<file path="config.mk">
export PLATFORM = ihp-sg13g2
export DESIGN_NAME = mx_int8_to_fp32_dequant
export DESIGN_NICKNAME = d
export VERILOG_FILES = /design/src/rtl/mx_int8_to_fp32_dequant.sv
export SDC_FILE = /design/constraint.sdc
export NUM_CORES = 1
export LEC_CHECK = 0
export BUFFER_PORTS_ARGS = -buffer_cell sg13g2_buf_1
export CORE_MARGIN = 20
export CORE_UTILIZATION = 30
export CTS_CLUSTER_SIZE = 4
export DETAILED_ROUTE_END_ITERATION = 10
export GPL_ROUTABILITY_DRIVEN = 0
export PLACE_DENSITY = 0.6
export SLEW_MARGIN = 20
export SYNTH_ARGS = -nofsm -noshare
export SYNTH_HDL_FRONTEND = slang
export SYNTH_SLANG_ARGS = --single-unit
export TNS_END_PERCENT = 5
</file>
<file path="constraint.sdc">
create_clock -name clk -period 2.5 [get_ports clk]
set_clock_uncertainty 0.1 [all_clocks]
set_input_delay 0.125 -clock clk [delete_from_list [all_inputs] [get_ports clk]]
set_output_delay 0.125 -clock clk [all_outputs]
set_load 0.005 [all_outputs]
</file>
<file path="src/rtl/mx_int8_to_fp32_dequant.sv">
// mx_int8_to_fp32_dequant
// Buffers one MXINT8 block (BLK_SIZE INT8 elements + shared E8M0 scale) and
// streams it out as FP32, LANES elements per beat, with ready/valid on both sides.
// Optional build macro: SUBNORMAL_EN. When it is defined, underflowing elements
// become exact FP32 subnormals. When it is undefined, they flush to signed zero.
module mx_int8_to_fp32_dequant #(
  parameter  int BLK_SIZE = 32,
  parameter  int LANES    = 4,
  localparam int BEATS    = BLK_SIZE / LANES,
  localparam int BW       = (BEATS > 1) ? $clog2(BEATS) : 1
) (
  input  logic                  clk,
  input  logic                  rst_n,
  input  logic                  in_valid,
  output logic                  in_ready,
  input  logic [7:0]            in_scale,
  input  logic [8*BLK_SIZE-1:0] in_data,
  output logic                  out_valid,
  input  logic                  out_ready,
  output logic [32*LANES-1:0]   out_data,
  output logic                  out_last,
  output logic [BW-1:0]         out_beat
);

  typedef enum logic {IDLE, EMIT} state_t;

  localparam logic [BW-1:0] LAST_BEAT = BW'(BEATS - 1);

  state_t                state;
  logic [BW-1:0]         beat_q;
  logic [7:0]            scale_q;
  logic [8*BLK_SIZE-1:0] data_q;

  // Convert one INT8 element under scale x. Every normal result is exact, so no rounding is needed.
  function automatic logic [31:0] conv(input logic [7:0] q, input logic [7:0] x);
    logic              s;
    logic [8:0]        m;
    logic [8:0]        mant;
    logic [2:0]        p;
    logic signed [9:0] e;
    logic [22:0]       frac;
    s = q[7];
    // A 9-bit negate lets q = -128 map to magnitude 128.
    m = s ? 9'(-$signed({q[7], q})) : {1'b0, q};
    p = 3'd0;
    for (int i = 0; i < 8; i++)
      if (m[i]) p = 3'(i);
    mant    = m;
    mant[p] = 1'b0;
    frac    = 23'(mant) << (5'd23 - {2'b00, p});
    e       = $signed({2'b00, x}) + $signed({7'b0, p}) - 10'sd6;
    if (x == 8'hFF)
      conv = 32'h7FC0_0000;
    else if (q == 8'h00)
      conv = 32'h0000_0000;
    else if (e >= 10'sd255)
      conv = {s, 8'hFF, 23'h0};
    else if (e >= 10'sd1)
      conv = {s, e[7:0], frac};
    else begin
`ifdef SUBNORMAL_EN
      conv = {s, 8'h00, 23'(m) << (x + 8'd16)};
`else
      conv = {s, 31'b0};
`endif
    end
  endfunction

  // Accept a new block when idle, or on the final beat as it is consumed.
  assign in_ready = (state == IDLE) || ((beat_q == LAST_BEAT) && out_ready);
  assign out_beat = beat_q;

  // Convert the lanes of the current beat from the buffer; the output is zero while no beat is valid.
  always_comb begin
    out_data = '0;
    for (int j = 0; j < LANES; j++)
      out_data[32*j +: 32] = out_valid ?
        conv(data_q[8*(int'(beat_q)*LANES + j) +: 8], scale_q) : 32'h0;
  end

  // Block capture and beat sequencing, with a back-to-back reload on the last beat.
  always_ff @(posedge clk or negedge rst_n) begin
    if (!rst_n) begin
      state     <= IDLE;
      out_valid <= 1'b0;
      out_last  <= 1'b0;
      beat_q    <= '0;
      scale_q   <= '0;
      data_q    <= '0;
    end else begin
      case (state)
        IDLE: begin
          if (in_valid) begin
            scale_q   <= in_scale;
            data_q    <= in_data;
            state     <= EMIT;
            out_valid <= 1'b1;
            beat_q    <= '0;
            out_last  <= (BEATS == 1);
          end
        end
        EMIT: begin
          if (out_ready) begin
            if (beat_q == LAST_BEAT) begin
              if (in_valid) begin
                scale_q  <= in_scale;
                data_q   <= in_data;
                beat_q   <= '0;
                out_last <= (BEATS == 1);
              end else begin
                state     <= IDLE;
                out_valid <= 1'b0;
                out_last  <= 1'b0;
                beat_q    <= '0;
              end
            end else begin
              beat_q   <= beat_q + BW'(1);
              out_last <= ((beat_q + BW'(1)) == LAST_BEAT);
            end
          end
        end
        default: state <= IDLE;
      endcase
    end
  end

endmodule

</file>
==> results of run 1 <==
flip-flops by register name, indices dropped and copies added (netlist names):
| name | cells |
|---|---|
| out_valid | 1 |
| data_q | 256 |
| state | 1 |
| out_last | 1 |
| scale_q | 8 |
| out_beat | 3 |
through the flow:
stage          instances  setup slack (ns)
6_report            3473             -1.04
5_1_grt             3473             -1.24
4_1_cts             3452            -0.970
3_5_place_dp        3036            -0.936
3_3_place_gp        3035            -0.893
2_1_floorplan       2092            -0.224
area by class of cell:
| type | instances | area [um2] | share of cell area |
|---|---|---|---|
| repair buffers | 1580 | 15000 | 0.290 |
| multi-input cells | 1405 | 18300 | 0.354 |
| tie cells | 68 | 494 | 0.00954 |
| flip-flops and latches | 270 | 13200 | 0.256 |
| inverters | 45 | 247 | 0.00477 |
| clock inverters | 1 | 7.26 | 0.000140 |
| clock buffers | 104 | 4450 | 0.0861 |
timing repair:
action	in CTS	in global routing
gates resized for setup	88	48
endpoints found under the setup margin	91	79
setup buffers	46	23
hold endpoints to repair	269	0
pin swaps	43	42
hold buffers	266	0
per-layer routing:
layer | track usage | vias to the layer above
Metal1 | - | 10200
Metal2 | 0.230 | 9544
Metal3 | 0.170 | 634
Metal4 | 0.00351 | 15
Metal5 | 0.000473 | -
kinds of logic after synthesis:
group / count (synthesis)
compound gates: 295
mux: 396
xor+xnor: 53
buf+inv: 349
flops: 270
other cells: 1
simple gates: 661
worst max-delay path: cells and delay by family (launching register included):
kind | cells | cell delay [ns]
buffers and inverters | 8 | 0.87
multiplexers | 2 | 0.39
AND/OR/NAND/NOR | 7 | 1.03
XOR/XNOR | 1 | 0.11
flip-flops | 1 | 0.27
AO/OA/AOI/OAI | 3 | 0.32
cell usage in the layout, fill, tap and decap left out, types with 37 or more instances in the layout:
cell type,Yosys,final
tielo,1,68
dfrbpq_1,270,268
nor2_1,163,154
and2_1,44,38
a221oi_1,51,51
buf_8,18,40
inv_1,45,44
buf_2,52,121
nand3_1,49,49
nor3_1,62,51
nand2_1,115,110
xnor2_1,44,44
buf_1,192,1141
mux4_1,40,40
nand2b_1,37,37
dlygate4sd3_1,0,266
mux2_1,354,343
buf_16,8,100
o21ai_1,102,102
a21oi_1,79,64
worst max-delay path by stage:
stage               depth (start not counted)           end
finish                                     21  out_data[49]
global route                               20  out_data[49]
CTS                                        20  out_data[49]
detailed placement                         20  out_data[49]
floorplan                                  19  out_data[18]
global placement                           20  out_data[49]
==> out/metrics.yaml, run 1 <==
worst_hold_path:
  holdCritPathClass: "register to register"
  whs_endpoint: "data_q[94]"
  min_path_cells: 1
  min_from: "data_q[94]"
logic_synthesis:
  ys_ff_latch: 270
  synth-simple-area-share: 0.176
  yosysUniqueCellTypes: 39
  syn_inst: 2025
  synth_flop_cell: "dfrbpq_1"
  synth_xor_area_frac: 0.0222
  synth_comb_area_leader: "multiplexers"
  synth_area_leader_cell: "dfrbpq_1"
  syn-cell-area_mm2: 0.0346
  synth_compound_area_frac: 0.0902
  ys_seq_area_frac: 0.382
  syn_avg_cell_area_um2: 17.1
  synthTopCellsByArea: "dfrbpq_1, mux2_1, mux4_1"
  yosys_warnings: 1
  synth_top_area_share: 0.382
  synth.area.mux_share: 0.231
  synth.most_common_cell: "mux2_1"
  synth_common_cells: "mux2_1, dfrbpq_1, buf_1, nor2_1, nand2_1"
cells_and_area:
  syn2layout_area_growth_pct: 49.4
  fill_cells: 6584
  antenna_cells: 0
  finalInstanceArea_mm2: 0.0517
  drive_above_1_share: 0.109
  post-route-util: 0.453
  layout.nets: 3723
clock_network:
  clk-insertion-delay-late_ns: 0.32
  clk_pin_slew_worst_paths_ns: 0.02
  cts_buffers: 85
  cts_root_buffer: "buf_16"
  clock-sinks: 270
  cts_max_path_buffers: 3
  cts_tree: "built"
  cts.htree.levels: 4
timing:
  rsz0062_at_grt: "yes"
  whs_ns: 0.217
  slew_headroom: 0.847
  tns_ns: -46.92
  final-setup-viol-count: 56
  post-route-period-util: 1.42
  worst_pin_slew_ns: 0.384
  fin_crit_ns: 3.54
  slew_viol_final: 0
  hold_violations: 0
  worst_slack_ns: -1.04
  fmaxAchievable_mhz: 282
  fanout_violations: 1
setup_path:
  regToRegEndpoint: "data_q[20]"
  critPathKind: "register to output port"
  r2r_slack_ns: 0.15
  crit_slowest_cell: "nor4_2"
  cp_data_required_time_ns: 2.28
  startpoint: "out_beat[2]"
  critical-path-max-stage-delay_ns: 0.30
  worstSetupStartpointType: "register"
  crit_fanout: 6
  crit_chain: "buf_2 > mux2_1 > nor3_1 > or4_1 > buf_4 > buf_8 > and2_2 > a22oi_1 > buf_1 > buf_1 > a21oi_1 > a22oi_1 > nor3_2 > mux2_1 > xor2_1 > buf_2 > nand4_1 > buf_1 > nand3_1 > nor4_2 > buf_2"
  worstReg2RegStart: "out_beat[2]"
  reg2reg_depth: 13
  cp-end-kind: "output port"
  arrival_ns: 3.32
die:
  ios: 402
  rows: 89
  start_util: 0.303
  design.core.area_mm2: 0.114
  taps: 0
  die_h_um: 380
  die_x_um: 380
  dieArea_mm2: 0.144
grt:
  grt.total_usage: 0.0995
  grt_pass1_vias: 21500
  grt_pass1_wl_um: 164000
  antenna_found_initial: 0
  grt_start_max_net_pins: 17
  globalRouteOverflowTotal: 0
routing:
  wl_metal2_um: 55500
  drc: 0
  top_layer: "Metal5"
  dr_wl_metal3_um: 53100
  drtPass1Iterations: 5
  wl_per_cell_um: 32.5
  num_vias: 20400
  drt_iter0_drc: 1061
  ant_nets: 0
  wl_metal4_um: 3940
  routed_wirelength_um: 113000
  vias_per_cell: 5.87
outcome:
  violations: "max-fanout violations, negative setup slack"
  status: "finished, violations left"
flow_run:
  maxCapViolCount: 0
placement:
  post-dp-hpwl_um: 85000
  dpl-instance-area_mm2: 0.0418
  port_buffers: 333
Power of run 1 is left out: the tool's default activity adds up to more than one toggle a clock period on the data nets, which glitch-free logic cannot reach.
==> inputs of run 2 (changes only) <==
==> constraint.sdc (replaced) <==
create_clock -name clk -period 2.5 [get_ports clk]
set_clock_uncertainty 0.1 [all_clocks]
set_input_delay 0.125 -clock clk [delete_from_list [all_inputs] [get_ports clk]]
set_output_delay 0.125 -clock clk [all_outputs]
set_load 0.01 [all_outputs]
==> run 2 against run 1 <==
Final cell count rose by 0.52%. Critical path depth grew 1. The flow still finishes with violations (max-fanout violations, negative setup slack). Via count up 0.64%. Wire length fell by 0.41%. Die area is the same. Critical path type unchanged.
==> out/metrics.yaml, run 2 (same netlist as run 1, synthesis figures left out) <==
clock_network:
  clk-insertion-delay-late_ns: 0.34  # was 0.32 ns
  clk_pin_slew_worst_paths_ns: 0.02  # about the same
  cts_buffers: 85  # unchanged
  cts_max_path_buffers: 3  # unchanged
  cts_root_buffer: "buf_16"  # unchanged
  cts.htree.levels: 4  # unchanged
  cts_tree: "built"  # unchanged
  clock-sinks: 270  # unchanged
cells_and_area:
  final_cell_mix: "buf_1, mux2_1, dlygate4sd3_1"  # was buf_1, mux2_1, dfrbpq_1
  largest-register: "data_q"  # unchanged
  syn2layout_area_growth_pct: 50.7  # was 49.4%
  finalInstanceArea_mm2: 0.0522  # was 0.0517 mm2
  drive_above_1_share: 0.117  # was 0.109
  largest_register_ffs: 256  # unchanged
  layout_commonest_cell: "buf_1"  # unchanged
  layout.nets: 3746  # was 3723
  fill_cells: 6579  # was 6584
  antenna_cells: 0  # unchanged
timing:
  worst_pin_slew_ns: 0.351  # was 0.384 ns
  rsz0062_at_grt: "yes"  # unchanged
  hold_violations: 0  # unchanged
  slew_viol_final: 0  # unchanged
  post-route-period-util: 1.36  # was 1.42
  slew_headroom: 0.860  # was 0.847
  final-setup-viol-count: 56  # unchanged
  worst_slack_ns: -0.912  # was -1.04 ns
  fin_crit_ns: 3.41  # was 3.54 ns
  fmaxAchievable_mhz: 293  # was 282 MHz
  fanout_violations: 1  # unchanged
  tns_ns: -43.04  # was -46.92 ns
setup_path:
  cp_data_required_time_ns: 2.28  # about the same
  crit_chain: "buf_2 > buf_8 > buf_1 > mux2_1 > nor3_2 > or4_1 > a221oi_1 > buf_8 > a21oi_2 > buf_1 > mux2_1 > a22oi_1 > nor3_2 > mux2_1 > xor2_1 > buf_1 > buf_1 > buf_2 > nand4_1 > nand3_1 > o21ai_1 > buf_2"  # was buf_2 > mux2_1 > nor3_1 > or4_1 > buf_4 > buf_8 > and2_2 > a22oi_1 > buf_1 > buf_1 > a21oi_1 > a22oi_1 > nor3_2 > mux2_1 > xor2_1 > buf_2 > nand4_1 > buf_1 > nand3_1 > nor4_2 > buf_2
  worstReg2RegStart: "out_beat[2]"  # unchanged
  cp.buffers_inverters: 9  # was 8
  r2r_slack_ns: 0.13  # was 0.15 ns
  cp-end-kind: "output port"  # unchanged
  reg2reg_depth: 13  # unchanged
  critPathKind: "register to output port"  # unchanged
  arrival_ns: 3.19  # was 3.32 ns
  critPathTopFamily: "buffers and inverters"  # was simple AND/OR/NAND/NOR gates
  crit_fanout: 8  # was 6
  critical-path-max-stage-delay_ns: 0.27  # was 0.30 ns
  crit_slowest_cell: "or4_1"  # was nor4_2
  worstSetupPathDepth: 22  # was 21
  path_common_cell: "buf_1"
  worstSetupStartpointType: "register"  # unchanged
  regToRegEndpoint: "data_q[197]"  # was data_q[20]
grt:
  antenna_found_initial: 1  # was 0
  grt.total_usage: 0.0986  # was 0.0995
  grt_pass1_vias: 21400  # was 21500
  globalRouteOverflowTotal: 0  # unchanged
  grt_start_max_net_pins: 17  # unchanged
  grt_pass1_wl_um: 163000  # was 164000 um
outcome:
  violations: "max-fanout violations, negative setup slack"  # unchanged
  status: "finished, violations left"  # unchanged
die:
  design.core.area_mm2: 0.114  # unchanged
  die_h_um: 380  # unchanged
  rows: 89  # unchanged
  ios: 402  # unchanged
  die_x_um: 380  # unchanged
  taps: 0  # unchanged
  start_util: 0.303  # unchanged
  dieArea_mm2: 0.144  # unchanged
placement:
  port_buffers: 333  # unchanged
  dp_slack_ns: -0.669  # was -0.936 ns
  post-dp-hpwl_um: 84400  # was 85000 um
  dpl-instance-area_mm2: 0.0421  # was 0.0418 mm2
routing:
  num_vias: 20500  # was 20400
  ant_nets: 0  # unchanged
  drc: 0  # unchanged
  drt_iter0_drc: 1219  # was 1061
  wl_per_cell_um: 32.2  # was 32.5 um
  drtPass1Iterations: 4  # was 5
  vias_per_cell: 5.88  # was 5.87
  routed_wirelength_um: 112000  # was 113000 um
flow_run:
  maxCapViolCount: 0  # unchanged
worst_hold_path:
  holdCritPathClass: "primary input to asynchronous set/reset pin"  # was register to register
-- run 2: worst max path at each step --
stage / startpoint / to / slack, ns
floorplan: out_beat[0] / out_data[18] / -0.25
global placement: out_beat[2] / out_data[49] / -0.69
detailed placement: out_beat[2] / out_data[49] / -0.67
CTS: out_beat[2] / out_data[18] / -0.91
global route: out_beat[2] / out_data[82] / -1.17
finish: out_beat[2] / out_data[54] / -0.91
-- run 2: per-layer routing --
metal	track usage	wire, um	vias to the layer above
Metal1	-	-	10200
Metal5	0	62	-
Metal4	0.00441	4180	10
Metal3	0.164	51400	585
Metal2	0.233	56700	9689
-- run 2: final cells by class --
type	instances	area (um2)	share of cell area
clock buffer	99	4410	0.0846
clock inverter	1	7.26	0.000139
sequential	270	13200	0.254
multi-input combinational	1405	18400	0.352
inverter	45	247	0.00473
tie	68	494	0.00946
timing repair buffer	1603	15400	0.295
-- run 2: per-stage QoR --
stage	hold slack [ns]	instances	util
finish	0.221	3491	0.457
global route	0.0997	3491	0.457
CTS	0.169	3464	0.453
detailed placement	0.208	3064	0.368
global placement	0.197	3062	0.368
floorplan	0.121	2092	-
-- run 2: repair_timing --
action | in CTS | in global routing
endpoints found under the hold margin | 269 | 0
resized for setup | 122 | 58
setup buffers | 36 | 28
setup endpoints to repair | 56 | 68
pin swaps | 54 | 50
hold buffers | 266 | 0
Power of run 2 is left out for the same reason.
==> inputs of run 3 (changes only) <==
--- a/config.mk
+++ b/config.mk
@@ -11,7 +11,7 @@
 export CTS_CLUSTER_SIZE = 4
 export DETAILED_ROUTE_END_ITERATION = 10
 export GPL_ROUTABILITY_DRIVEN = 0
-export PLACE_DENSITY = 0.6
+export PLACE_DENSITY = 0.57
 export SLEW_MARGIN = 20
 export SYNTH_ARGS = -nofsm -noshare
 export SYNTH_HDL_FRONTEND = slang
==> run 3 against run 2 <==
The run still ends with max-fanout violations, negative setup slack unresolved. First-iteration DRC count is 3.4% lower. Critical path type unchanged. Global-route usage is 0.17 points lower. Die area is the same. Register-to-register slack better by 0.14 ns. Flip-flop and latch count unchanged.
==> out/metrics.yaml, run 3 (same netlist as run 1, synthesis figures left out) <==
worst_hold_path:
  min_path_cells: 2
  min_from: "out_last"
  holdCritPathClass: "register to register"  # was primary input to asynchronous set/reset pin
  whs_endpoint: "out_last"
setup_path:
  crit_fanout: 8  # unchanged
  regToRegEndpoint: "data_q[60]"  # was data_q[197]
  critPathKind: "register to output port"  # unchanged
  arrival_ns: 3.18  # was 3.19 ns
  cp_data_required_time_ns: 2.28  # about the same
  worstSetupStartpointType: "register"  # unchanged
  reg2reg_depth: 11  # was 13
  worstReg2RegStart: "out_beat[2]"  # unchanged
  cp-end-kind: "output port"  # unchanged
  r2r_slack_ns: 0.27  # was 0.13 ns
timing:
  rsz0062_at_grt: "yes"  # unchanged
  whs_ns: 0.213  # was 0.221 ns
  fmaxAchievable_mhz: 294  # was 293 MHz
  fin_crit_ns: 3.40  # was 3.41 ns
  hold_violations: 0  # unchanged
  fanout_violations: 1  # unchanged
  final-setup-viol-count: 56  # unchanged
  slew_viol_final: 0  # unchanged
  worst_slack_ns: -0.905  # was -0.912 ns
  slew_headroom: 0.836  # was 0.860
  worst_pin_slew_ns: 0.411  # was 0.351 ns
  post-route-period-util: 1.36  # about the same
clock_network:
  clock-sinks: 270  # unchanged
  cts.htree.levels: 4  # unchanged
  clk-insertion-delay-late_ns: 0.32  # was 0.34 ns
  cts_buffers: 85  # unchanged
  clk_pin_slew_worst_paths_ns: 0.02  # about the same
  cts_max_path_buffers: 3  # unchanged
  cts_tree: "built"  # unchanged
  cts_root_buffer: "buf_16"  # unchanged
routing:
  drc: 0  # unchanged
  num_vias: 20500  # about the same
  ant_nets: 0  # unchanged
  routed_wirelength_um: 110000  # was 112000 um
  wl_per_cell_um: 31.6  # was 32.2 um
  drtPass1Iterations: 5  # was 4
  drt_iter0_drc: 1177  # was 1219
  vias_per_cell: 5.87  # was 5.88
die:
  die_h_um: 380  # unchanged
  rows: 89  # unchanged
  taps: 0  # unchanged
  start_util: 0.303  # unchanged
  ios: 402  # unchanged
  design.core.area_mm2: 0.114  # unchanged
  dieArea_mm2: 0.144  # unchanged
  die_x_um: 380  # unchanged
grt:
  grt_pass1_vias: 21200  # was 21400
  grt_start_max_net_pins: 17  # unchanged
  grt_pass1_wl_um: 160000  # was 163000 um
  globalRouteOverflowTotal: 0  # unchanged
  grt.total_usage: 0.0970  # was 0.0986
  antenna_found_initial: 0  # was 1
cells_and_area:
  post-route-util: 0.457  # about the same
  largest_register_ffs: 256  # unchanged
  layout_commonest_cell: "buf_1"  # unchanged
  largest-register: "data_q"  # unchanged
  drive_above_1_share: 0.124  # was 0.117
  finalInstanceArea_mm2: 0.0522  # about the same
  syn2layout_area_growth_pct: 50.7  # about the same
  antenna_cells: 0  # unchanged
  layout.nets: 3738  # was 3746
  final_cell_mix: "buf_1, mux2_1, dfrbpq_1, dlygate4sd3_1, buf_2"  # was buf_1, mux2_1, dlygate4sd3_1
outcome:
  status: "finished, violations left"  # unchanged
  violations: "max-fanout violations, negative setup slack"  # unchanged
placement:
  dp_slack_ns: -0.617  # was -0.669 ns
  dpl-instance-area_mm2: 0.0422  # was 0.0421 mm2
  port_buffers: 333  # unchanged
  post-dp-hpwl_um: 84800  # was 84400 um
flow_run:
  maxCapViolCount: 0  # unchanged
run 3: cell types whose count changed in the layout (fill, tap and decap cells not counted), sizes merged:
cell,previous run,this run
buf,1436,1432
run 3: through the flow:
stage / TNS [ns] / instances
4_1_cts: -43.59 / 3464
3_3_place_gp: -23.63 / 3058
5_1_grt: -52.98 / 3487
6_report: -40.59 / 3487
3_5_place_dp: -26.83 / 3058
2_1_floorplan: -6.63 / 2092
run 3: layout make-up:
cell class	instances	area, um2
tie	68	494
sequential	270	13200
clock inverter	1	7.26
clock buffer	103	4440
multi-input combinational	1405	18400
timing repair buffer	1595	15400
fill	6604	62000
inverter	45	247
run 3: metal layers:
layer	wire, um	global-route usage	vias to the layer above
Metal5	160	0	-
Metal4	3510	0.00175	19
Metal3	52400	0.167	611
Metal2	53900	0.225	9608
Metal1	-	-	10200
run 3: worst max-delay path by stage:
stage | start | endpoint | slack (ns) | cells after the start
5_1_grt | out_beat[2] | out_data[52] | -1.16 | 25
4_1_cts | out_beat[2] | out_data[52] | -0.89 | 22
2_1_floorplan | out_beat[0] | out_data[18] | -0.25 | 19
6_report | out_beat[2] | out_data[52] | -0.90 | 24
3_3_place_gp | out_beat[2] | out_data[117] | -0.62 | 19
3_5_place_dp | out_beat[0] | out_data[49] | -0.62 | 21
run 3: timing repair:
action,4_1_cts,5_1_grt
gates cloned,0,0
hold buffers,266,0
pin swaps,46,66
setup endpoints to repair,56,60
endpoints found under the hold margin,270,0
resized for setup,73,101
setup buffers,38,23
run 3: worst max-delay path: stages, from the launching register on:
cell and delay (ns):
dfrbpq_2 0.23, buf_8 0.12, buf_8 0.10, buf_4 0.12, mux2_1 0.18, buf_1 0.08
nor3_1 0.14, nor4_1 0.10, buf_2 0.12, nor2_1 0.07, a22oi_1 0.08, buf_1 0.09
buf_1 0.08, buf_2 0.12, or3_1 0.17, o21ai_1 0.13, a21o_1 0.11, buf_1 0.08
nand4_1 0.11, or4_1 0.24, nand4_1 0.07, buf_4 0.12, buf_8 0.07, nor2_2 0.03
buf_2 0.10
Power of run 3 is left out for the same reason.
